File: src/rtl/pipe_mem_pkg.sv
// Shared types for the IF/MEM unified-memory arbiter.
// FSM state encodings and grant identifiers.
package pipe_mem_pkg;

  typedef enum logic [1:0] {
    ST_IDLE   = 2'd0,
    ST_ACCESS = 2'd1,
    ST_RESP   = 2'd2
  } state_t;

  localparam logic GNT_IF = 1'b0;
  localparam logic GNT_D  = 1'b1;

endpackage

File: src/rtl/pipe_mem_waitcnt.sv
// Loadable 4-bit down-counter timing the memory wait states.
// Saturates at zero; zero flag drives the ACCESS exit.
module pipe_mem_waitcnt (
  input  logic       clock,
  input  logic       reset,
  input  logic       load,
  input  logic [3:0] value,
  input  logic       dec,
  output logic       zero
);

  logic [3:0] cnt;

  always_ff @(posedge clock) begin
    if (reset) begin
      cnt <= 4'd0;
    end else if (load) begin
      cnt <= value;
    end else if (dec && cnt != 4'd0) begin
      cnt <= cnt - 4'd1;
    end
  end

  assign zero = (cnt == 4'd0);

endmodule

File: src/rtl/pipe_mem_arbiter.sv
// Serialises IF fetches and MEM loads/stores onto one memory port.
// Each access holds mem_en for WAIT_CYCLES, then pulses ready once.
module pipe_mem_arbiter
  import pipe_mem_pkg::*;
#(
  parameter int ADDR_W      = 32,
  parameter int DATA_W      = 32,
  parameter int WAIT_CYCLES = 2
) (
  input  logic              clock,
  input  logic              reset,
  input  logic              if_req,
  input  logic [ADDR_W-1:0] if_addr,
  output logic [DATA_W-1:0] if_rdata,
  output logic              if_ready,
  input  logic              d_req,
  input  logic              d_we,
  input  logic [ADDR_W-1:0] d_addr,
  input  logic [DATA_W-1:0] d_wdata,
  output logic [DATA_W-1:0] d_rdata,
  output logic              d_ready,
  output logic              mem_en,
  output logic              mem_we,
  output logic [ADDR_W-1:0] mem_addr,
  output logic [DATA_W-1:0] mem_wdata,
  input  logic [DATA_W-1:0] mem_rdata,
  output logic              stall_if,
  output logic              stall_d
);

  if (WAIT_CYCLES < 1 || WAIT_CYCLES > 15) begin : g_bad_wait
    $error("WAIT_CYCLES must be within 1..15");
  end

  localparam logic [3:0] CNT_LOAD = 4'(WAIT_CYCLES - 1);

  state_t            state;
  state_t            state_nx;
  logic              gnt;
  logic              take;
  logic              sel_d;
  logic              cnt_dec;
  logic              cnt_zero;
  logic              in_access;
  logic              in_resp;
  logic              we_q;
  logic [ADDR_W-1:0] addr_q;
  logic [DATA_W-1:0] wdata_q;
  logic [DATA_W-1:0] if_rdata_q;
  logic [DATA_W-1:0] d_rdata_q;

  pipe_mem_waitcnt u_waitcnt (
    .clock (clock),
    .reset (reset),
    .load  (take),
    .value (CNT_LOAD),
    .dec   (cnt_dec),
    .zero  (cnt_zero)
  );

  always_comb begin
    state_nx = state;
    take     = 1'b0;
    sel_d    = 1'b0;
    cnt_dec  = 1'b0;
    unique case (state)
      ST_IDLE: begin
        if (if_req || d_req) begin
          take     = 1'b1;
          state_nx = ST_ACCESS;
          // D wins ties unless it had the previous grant
          sel_d    = d_req && (!if_req || gnt != GNT_D);
        end
      end
      ST_ACCESS: begin
        cnt_dec = 1'b1;
        if (cnt_zero) state_nx = ST_RESP;
      end
      ST_RESP:  state_nx = ST_IDLE;
      default:  state_nx = ST_IDLE;
    endcase
  end

  always_ff @(posedge clock) begin
    if (reset) begin
      state      <= ST_IDLE;
      gnt        <= GNT_IF;
      we_q       <= 1'b0;
      addr_q     <= '0;
      wdata_q    <= '0;
      if_rdata_q <= '0;
      d_rdata_q  <= '0;
    end else begin
      state <= state_nx;
      if (take) begin
        gnt     <= sel_d ? GNT_D : GNT_IF;
        we_q    <= sel_d && d_we;
        addr_q  <= sel_d ? d_addr : if_addr;
        wdata_q <= sel_d ? d_wdata : '0;
      end
      if (in_access && cnt_zero) begin
        if (gnt == GNT_D) d_rdata_q  <= mem_rdata;
        else              if_rdata_q <= mem_rdata;
      end
    end
  end

  assign in_access = (state == ST_ACCESS);
  assign in_resp   = (state == ST_RESP);

  assign mem_en    = in_access;
  assign mem_we    = in_access && we_q;
  assign mem_addr  = in_access ? addr_q : '0;
  assign mem_wdata = in_access ? wdata_q : '0;

  assign if_ready  = in_resp && (gnt == GNT_IF);
  assign d_ready   = in_resp && (gnt == GNT_D);
  assign if_rdata  = if_rdata_q;
  assign d_rdata   = d_rdata_q;

  assign stall_if  = if_req && !if_ready;
  assign stall_d   = d_req && !d_ready;

endmodule

File: config.mk
export PLATFORM = ihp-sg13g2
export DESIGN_NAME = pipe_mem_arbiter
export DESIGN_NICKNAME = d
export VERILOG_FILES = /design/src/rtl/pipe_mem_pkg.sv /design/src/rtl/pipe_mem_waitcnt.sv /design/src/rtl/pipe_mem_arbiter.sv
export SDC_FILE = /design/constraint.sdc
export NUM_CORES = 1
export LEC_CHECK = 0
export CAP_MARGIN = 20
export CORE_ASPECT_RATIO = 1.75
export CORE_MARGIN = 25
export CORE_UTILIZATION = 56
export CTS_CLUSTER_SIZE = 5
export DETAILED_ROUTE_END_ITERATION = 7
export DONT_BUFFER_PORTS = 1
export PLACE_DENSITY = 0.75
export SLEW_MARGIN = 20
export SYNTH_ARGS = -nofsm -noshare
export SYNTH_HDL_FRONTEND = slang
export SYNTH_HIERARCHICAL = 1
export SYNTH_SLANG_ARGS = --single-unit
File: constraint.sdc
create_clock -name clock -period 1.5 [get_ports clock]
set_input_delay 0.15 -clock clock [delete_from_list [all_inputs] [get_ports clock]]
set_output_delay 0.15 -clock clock [all_outputs]
set_load 0.05 [all_outputs]
==> results of run 1 <==
-- through the flow --
step	total power, mW	instance area, um^2	instances
detailed placement	6.71	14400	962
CTS	11.5	18200	1159
global placement	6.67	14400	962
floorplan	6.44	13900	888
global route	12.1	18800	1188
finish	11.8	18800	1188
-- cell usage in the layout, fill, tap and decap left out, types with 2 or more instances in the layout --
master           n
buf_2           53
nand4_1         33
dlygate4sd3_1  139
tielo            3
a21oi_1          5
nor3_1           2
inv_1           82
nor2_1          60
dfrbpq_2         3
tiehi          137
buf_8           48
nor2b_1        102
buf_4           12
a221oi_1        66
nor4_1           2
o21ai_1         68
buf_16          16
dfrbpq_1       133
nand2b_1         4
nor2_2          10
and2_1          33
mux2_1          64
buf_1          100
-- final timing paths --
check                     start      endpoint  slack, ns
setup / recovery            gnt    addr_q[10]       0.03
hold / removal    mem_rdata[15]  if_rdata[15]       0.02
setup reg to reg            gnt    addr_q[10]       0.03
hold reg to reg     wdata_q[22]   wdata_q[22]       0.31
-- sequential cells by signal, indices dropped and copies added (netlist names) --
signal,cells
u_waitcnt/cnt,4
gnt,1
if_rdata,32
state,2
wdata_q,32
we_q,1
d_rdata,32
addr_q,32
-- timing repair --
| action | 4_1_cts | 5_1_grt |
|---|---|---|
| setup buffers | 1 | 7 |
| hold buffers | 139 | 0 |
| gates resized for setup | 1 | 85 |
| endpoints found under the setup margin | 53 | 76 |
| hold endpoints to repair | 131 | 0 |
| pin swaps | 0 | 4 |
-- routing by layer --
layer   global-route usage, %  vias up  share of wire [%]
Metal5                      0        -               0.12
Metal4                   1.73       23                 11
Metal3                   19.3      651                 42
Metal2                   33.3     3646                 47
Metal1                      -     3415                  -
-- critical path, cell delays in order (launching register included) --
cell,delay (ns)
dfrbpq_2,0.23
and2_2,0.23
buf_1,0.22
o21ai_1,0.12
a221oi_1,0.14
dlygate4sd3_1,0.41
-- area by class of cell --
type	count	area share (%)
Clock buffer	49	8.01
Clock inverter	8	0.232
Inverter	75	2.18
Multi-Input combinational cell	461	27.3
Sequential cell	136	35.5
Tie cell	140	5.41
Timing Repair Buffer	319	21.3
-- power by group through the flow --
| stage | logic [mW] | registers [mW] | clock network, mW |
|---|---|---|---|
| 3_5_place_dp | 1.16 | 5.55 | 0 |
| 6_report | 1.65 | 5.52 | 4.60 |
| 3_3_place_gp | 1.13 | 5.54 | 0 |
| 2_1_floorplan | 0.937 | 5.50 | 0 |
| 5_1_grt | 1.75 | 5.54 | 4.78 |
| 4_1_cts | 1.44 | 5.51 | 4.55 |
-- cell families (layout without fill, tap and decap cells) --
logic type / count (synthesis) / after routing
AO/OA/AOI/OAI: 140 / 140
buffers and inverters: 151 / 451
flip-flops: 136 / 136
multiplexers: 64 / 64
other: 3 / 140
AND/OR/NAND/NOR: 257 / 257
==> results.cfg, run 1 <==
[run_status]
outcome = complete, but fails checks
failed_checks = fanout limit

[clocking]
ctsRootBufferMaster = buf_8
clockBufferDepth = 3
cts.sinks = 136
cts_buffers = 49
cts.clk_slew.worst_paths_ns = 0.03
cts_tree = done
htreeDepth = 5
clock_latency_ns = 0.37

[route]
wire_per_inst_um = 36.9
metal3_length_um = 18300
drt-total-wl_um = 43900
vias = 7735
metal2Wirelength_um = 20700
postRouteAntennaNets = 0
metal4RoutedLength_um = 4840
drc = 0
vias_per_cell = 6.51
dr.pass1.iters = 5
drtIter0Drc = 1097

[floorplanning]
pin_count = 267
die_h_um = 251
core_um2 = 22500
die_area_um2 = 41300
rows = 52
start_util_pct = 57.4
taps = 0
die_w_um = 165

[cells_and_area]
diodes = 0
drive_gt1_share_pct = 12.6
final_core_util_pct = 83.6
multi_input_area_um2 = 5140
layout.nets = 1315
area_growth_pct = 45.7
regArea_um2 = 6670
fillCellCount = 678

[critical_path]
worstSetupPathType = reg -> reg
critical_path.max_fanout = 8
worstSetupEndpointType = register
worstRegToRegCells = 5
cp.arrival_ns = 1.71
startpoint_type = register
required_ns = 1.74

[synth]
yosysMostFrequentCell = dfrbpq_1
synth_xor_area_share_pct = 0
ys_types = 30
synth_area_leaders = dfrbpq_1 52%, mux2_1 9.0%, a221oi_1 7.4%, nor2b_1 7.2%, o21ai_1 4.8%
yosys-top-cells-count = 136 x dfrbpq_1, 102 x nor2b_1, 74 x inv_1
synth_compound_area_share_pct = 12.7
syn_area_um2 = 12900
postSynthCellCount = 751
synth_mux_area_share_pct = 9.01
synth_comb_area_leader = simple AND/OR/NAND/NOR gates
yosys_register_bits = 136
synth-simple-area-share_pct = 17.8
yosysWarnings = 4
ys_seq_area_share_pct = 51.7
synthFlopType = dfrbpq_1
yosys.area.top_type = dfrbpq_1
syn_avg_cell_area_um2 = 17.2
post-synth-top-area-fraction_pct = 51.7

[global_route]
grt_pass1_wl_um = 59400
grt_overflow = 0
grt_usage_pct = 13.2
grt_pass1_vias = 7248
antenna_found_initial = 0
grt_max_degree = 55

[sta]
finalSetupViolCount = 0
fmax_mhz = 681
slew_headroom_pct = 88.3
hold_slack_ns = 0.0242
worst_pin_slew_ns = 0.293
slew_violations = 0
hold_viol = 0
fin_skew_ns = 0.0177
rsz0062_at_grt = true
finalCritPeriodShare_pct = 97.9
drv_fanout = 1
tns_ns = 0
timing.final.ws_setup_ns = 0.0315
finalCriticalPeriod_ns = 1.47

[pwr]
internal-power_mw = 9.16
p_switching_mw = 2.61
ir_drop_uv = 9690
sw_frac_of_total_pct = 22.2
power_density_nw_per_um2 = 627
power_frac_comb_pct = 14.0
clkPwrFrac_pct = 39.1
sequentialPowerShare_pct = 46.9
p_leak_nw = 428

[placement]
post-place-ws_ns = 0.135
gp_congestion = 0.595
portBuffers = 0
dp_hpwl_um = 24900

[flow_run]
max_cap_violations = 0

[worst_hold_path]
hp-class = in -> reg
hold_depth = 2
Note: power is estimated with default switching activity, not from simulation.
==> run 2, diff against run 1 <==
CORE_UTILIZATION = 40   (was 56)
PLACE_DENSITY = not set   (was 0.75)
==> results.cfg, run 2 (synthesis results as in run 1) <==
[run_status]
outcome = complete, but fails checks
failed_checks = hold timing, fanout limit

[cells_and_area]
final_core_util_pct = 58.6
area_growth_pct = 43.6
layout_common_cells = 148 x dlygate4sd3_1, 137 x tiehi, 135 x dfrbpq_1, 102 x nor2b_1, 83 x buf_1
diodes = 0
fin_area_um2 = 18500
drive_gt1_share_pct = 11.5
final_cells = 1178
layout_commonest_cell = dlygate4sd3_1
layout.nets = 1305
fillCellCount = 1597

[global_route]
grt_max_degree = 112
grt_pass1_wl_um = 50700
grt_overflow = 0
antenna_found_initial = 0
grt_usage_pct = 8.63
grt_pass1_vias = 6737

[critical_path]
required_ns = 1.35
r2r_start = state[0]
crit_start = state[1]
crit_path_top_delay_cell = and2_1
r2r-end = wdata_q[7]
worstSetupEndpointType = output port
critical_path.max_fanout = 4
startpoint_type = register
worstRegToRegCells = 6
path_buf_inv = 1
path_cells = nor2b_1 -> and2_1 -> nor2_1 -> buf_1
worstSetupPathType = reg -> out
cp.arrival_ns = 1.26
cpPeakStageDelay_ns = 0.29
r2r_slack_ns = 0.10
path_delay_family = simple AND/OR/NAND/NOR gates

[floorplanning]
die_area_um2 = 53400
die_w_um = 186
rows = 62
taps = 0
die_h_um = 287
pin_count = 267
start_util_pct = 40.8
core_um2 = 31600

[placement]
post-place-cells = 963
gp_congestion = 0.556
place_area_um2 = 14300
dp_hpwl_um = 24800
portBuffers = 0

[route]
vias = 6614
vias_per_cell = 5.61
postRouteAntennaNets = 0
wire_per_inst_um = 29.7
drc = 0
drt-total-wl_um = 35000
dr.pass1.iters = 4
drtIter0Drc = 549

[pwr]
power_density_nw_per_um2 = 622
ir_drop_uv = 13100
p_leak_nw = 971
p_total_mw = 11.5

[sta]
fin_skew_ns = 0.00763
finalCriticalPeriod_ns = 1.41
finalCritPeriodShare_pct = 93.9
fmax_mhz = 710
hold_slack_ns = -0.0253
drv_fanout = 1
slew_violations = 0
hold_viol = 21
slew_headroom_pct = 87.9
worst_pin_slew_ns = 0.304
finalSetupViolCount = 0

[worst_hold_path]
hold_depth = 2
hold_start = reset
whs_endpoint = d_rdata[18]
hp-class = in -> reg

[clocking]
cts_tree = done
cts.clk_slew.worst_paths_ns = 0.03
cts_buffers = 49
clockBufferDepth = 3
ctsRootBufferMaster = buf_8
clock_latency_ns = 0.37
cts.sinks = 136
htreeDepth = 5

[flow_run]
max_cap_violations = 0
[run 2: cell types whose count changed in the layout (fill, tap and decap cells not counted), sizes merged]
cell         change
dlygate4sd3      +9
buf             -19
[run 2: routing by layer]
metal / vias to the layer above / global-route usage [%] / wire, um
Metal1: 3394 / - / -
Metal2: 2995 / 21.7 / 17600
Metal3: 225 / 13.6 / 16000
Metal4: 0 / 0.0675 / 1410
Metal5: - / 0 / 0
[run 2: stage by stage]
| step | setup TNS, ns | hold WS, ns | worst slack, ns |
|---|---|---|---|
| floorplan | 0 | 0.206 | 0.340 |
| global route | -0.0144 | 0.0467 | -0.0141 |
| detailed placement | 0 | 0.262 | 0.156 |
| global placement | 0 | 0.259 | 0.176 |
| CTS | 0 | 0.00556 | 0.00901 |
| finish | 0 | -0.0253 | 0.0918 |
[run 2: power by group]
group | switching, mW | internal [mW]
registers | 0.213 | 5.29
clock network | 1.33 | 3.17
logic | 0.811 | 0.702
[run 2: what timing repair did]
| action | 4_1_cts | 5_1_grt |
|---|---|---|
| setup buffers | 2 | 2 |
| pin swaps | 0 | 1 |
| resized for setup | 40 | 22 |
| hold buffers | 148 | 0 |
| setup endpoints to repair | 53 | 75 |
| endpoints found under the hold margin | 134 | 0 |
[run 2: layout make-up]
cell class,instances,area [um^2],share of cell area [%]
clock inverter,8,43.5,0.235
sequential,136,6660,36.0
tie,140,1020,5.49
timing repair buffer,309,3770,20.4
inverter,75,410,2.22
multi-input combinational,461,5100,27.6
clock buffer,49,1500,8.13
[run 2: worst max-delay path by stage]
stage | cells past startpoint | end
6_report | 4 | stall_d
5_1_grt | 5 | mem_wdata[2]
4_1_cts | 5 | addr_q[14]
3_5_place_dp | 6 | if_rdata[27]
3_3_place_gp | 6 | if_rdata[23]
2_1_floorplan | 3 | stall_if
==> run 3, diff against run 2 <==
clock period = 1.4 ns   (was 1.5 ns; I/O delays follow)
==> results.cfg, run 3 (synthesis results as in run 1) <==
[run_status]
outcome = complete, but fails checks
failed_checks = hold timing, fanout limit

[global_route]
antenna_found_initial = 0
grt_max_degree = 89
grt_overflow = 0
grt_pass1_vias = 6572
grt_usage_pct = 8.62
grt_pass1_wl_um = 50500

[cells_and_area]
fillCellCount = 1618
final_core_util_pct = 57.6
diodes = 0
final_cells = 1153
drive_gt1_share_pct = 12.3
layout.nets = 1280
regArea_um2 = 6660
layout_commonest_cell = tiehi
layout_common_cells = 137 x tiehi, 135 x dfrbpq_1, 117 x dlygate4sd3_1, 102 x nor2b_1, 85 x buf_1
multi_input_area_um2 = 5110
area_growth_pct = 41.3

[pwr]
power_density_nw_per_um2 = 675
p_total_mw = 12.3
p_leak_nw = 985
ir_drop_uv = 17300

[critical_path]
path_cells = nand2b_2 -> buf_8 -> buf_1 -> buf_2 -> nor2_1 -> buf_4
r2r-end = wdata_q[4]
cp.arrival_ns = 1.25
worstRegToRegCells = 5
crit_start = state[1]
startpoint_type = register
worstSetupPathType = reg -> out
critical_path.max_fanout = 8
r2r_slack_ns = 0.04
r2r_start = gnt
cpPeakStageDelay_ns = 0.18
required_ns = 1.26
worstSetupEndpointType = output port
crit_path_top_delay_cell = dfrbpq_1
crit_path_end = mem_wdata[18]

[floorplanning]
pin_count = 267
die_w_um = 186
taps = 0
die_area_um2 = 53400
start_util_pct = 40.8
die_h_um = 287
core_um2 = 31600
rows = 62

[sta]
finalCritPeriodShare_pct = 99.4
hold_slack_ns = -0.0999
finalCriticalPeriod_ns = 1.39
hold_viol = 53
tns_ns = 0
slew_violations = 0
worst_pin_slew_ns = 0.295
drv_fanout = 1
rsz0062_at_grt = true
fin_skew_ns = 0.00438
finalSetupViolCount = 0
fmax_mhz = 718
slew_headroom_pct = 88.2

[placement]
gp_congestion = 0.561
dp_hpwl_um = 25300
portBuffers = 0
post-place-cells = 966

[clocking]
ctsRootBufferMaster = buf_8
clockBufferDepth = 3
cts_buffers = 49
cts.clk_slew.worst_paths_ns = 0.03
clock_latency_ns = 0.36
cts.sinks = 136
htreeDepth = 5
cts_tree = done

[route]
metal2Wirelength_um = 18700
vias_per_cell = 5.66
metal3_length_um = 15900
drtIter0Drc = 442
drc = 0
metal4RoutedLength_um = 1140
vias = 6531
dr.pass1.iters = 5
wire_per_inst_um = 31.0
routed.top_layer = Metal4
drt-total-wl_um = 35800
postRouteAntennaNets = 0

[flow_run]
max_cap_violations = 0

[worst_hold_path]
hp-class = in -> reg
==> run 3: changes by cell type in the layout (fill, tap and decap cells not counted) <==
cell,before,now
buf_4,5,13
dlygate4sd3_1,148,117
buf_8,34,41
or2_2,1,0
buf_2,72,61
or2_1,1,2
nor2_1,70,67
nor2_2,0,3
buf_1,83,85
==> run 3: stage by stage <==
stage	worst slack, ns	hold slack (ns)	instance area, um^2
5_1_grt	-0.0885	0.0202	18200
4_1_cts	0.00251	0.0000148	18000
2_1_floorplan	0.250	0.196	13900
6_report	0.00810	-0.0999	18200
3_3_place_gp	0.162	0.248	14500
3_5_place_dp	0.155	0.250	14500
==> run 3: power breakdown <==
group | switching, mW | internal [mW] | total (mW)
Clock | 1.45 | 3.40 | 4.85
Sequential | 0.227 | 5.67 | 5.90
Combinational | 0.884 | 0.672 | 1.56
==> run 3: how the worst min path moves through the flow <==
stage	start	endpoint	slack, ns	cells past startpoint
after CTS	reset	if_rdata[30]	0.00001	2
after floorplan	reset	u_waitcnt/cnt[1]	0.20	1
after detailed placement	d_wdata[30]	wdata_q[30]	0.25	2
final	reset	addr_q[21]	-0.1	1
after global routing	if_req	gnt	0.02	3
after global placement	d_wdata[24]	wdata_q[24]	0.25	2
==> run 3: critical path, delay by kind of cell, from the launching register on <==
kind,cells,cell delay (ns)
flip-flops,1,0.18
buffers and inverters,4,0.47
AND/OR/NAND/NOR,2,0.23
==> run 3: layout make-up <==
| type | count | share of cell area [%] |
|---|---|---|
| repair buffers | 284 | 19.0 |
| tie cells | 140 | 5.58 |
| clock buffers | 49 | 8.26 |
| inverters | 75 | 2.25 |
| flip-flops and latches | 136 | 36.6 |
| clock inverters | 8 | 0.239 |
| multi-input cells | 461 | 28.1 |
==> run 3: what timing repair did <==
item                                    4_1_cts  5_1_grt
gates resized for setup                      15       33
endpoints found under the setup margin       58       66
hold buffers                                117        0
pin swaps                                     0        1
setup buffers                                 1        1
hold endpoints to repair                    135        0
==> run 3: metal layers <==
metal	vias to the layer above	global-route usage (%)
Metal1	3339	-
Metal2	2976	21.9
Metal4	0	0.0591
Metal5	-	0
Metal3	216	13.4
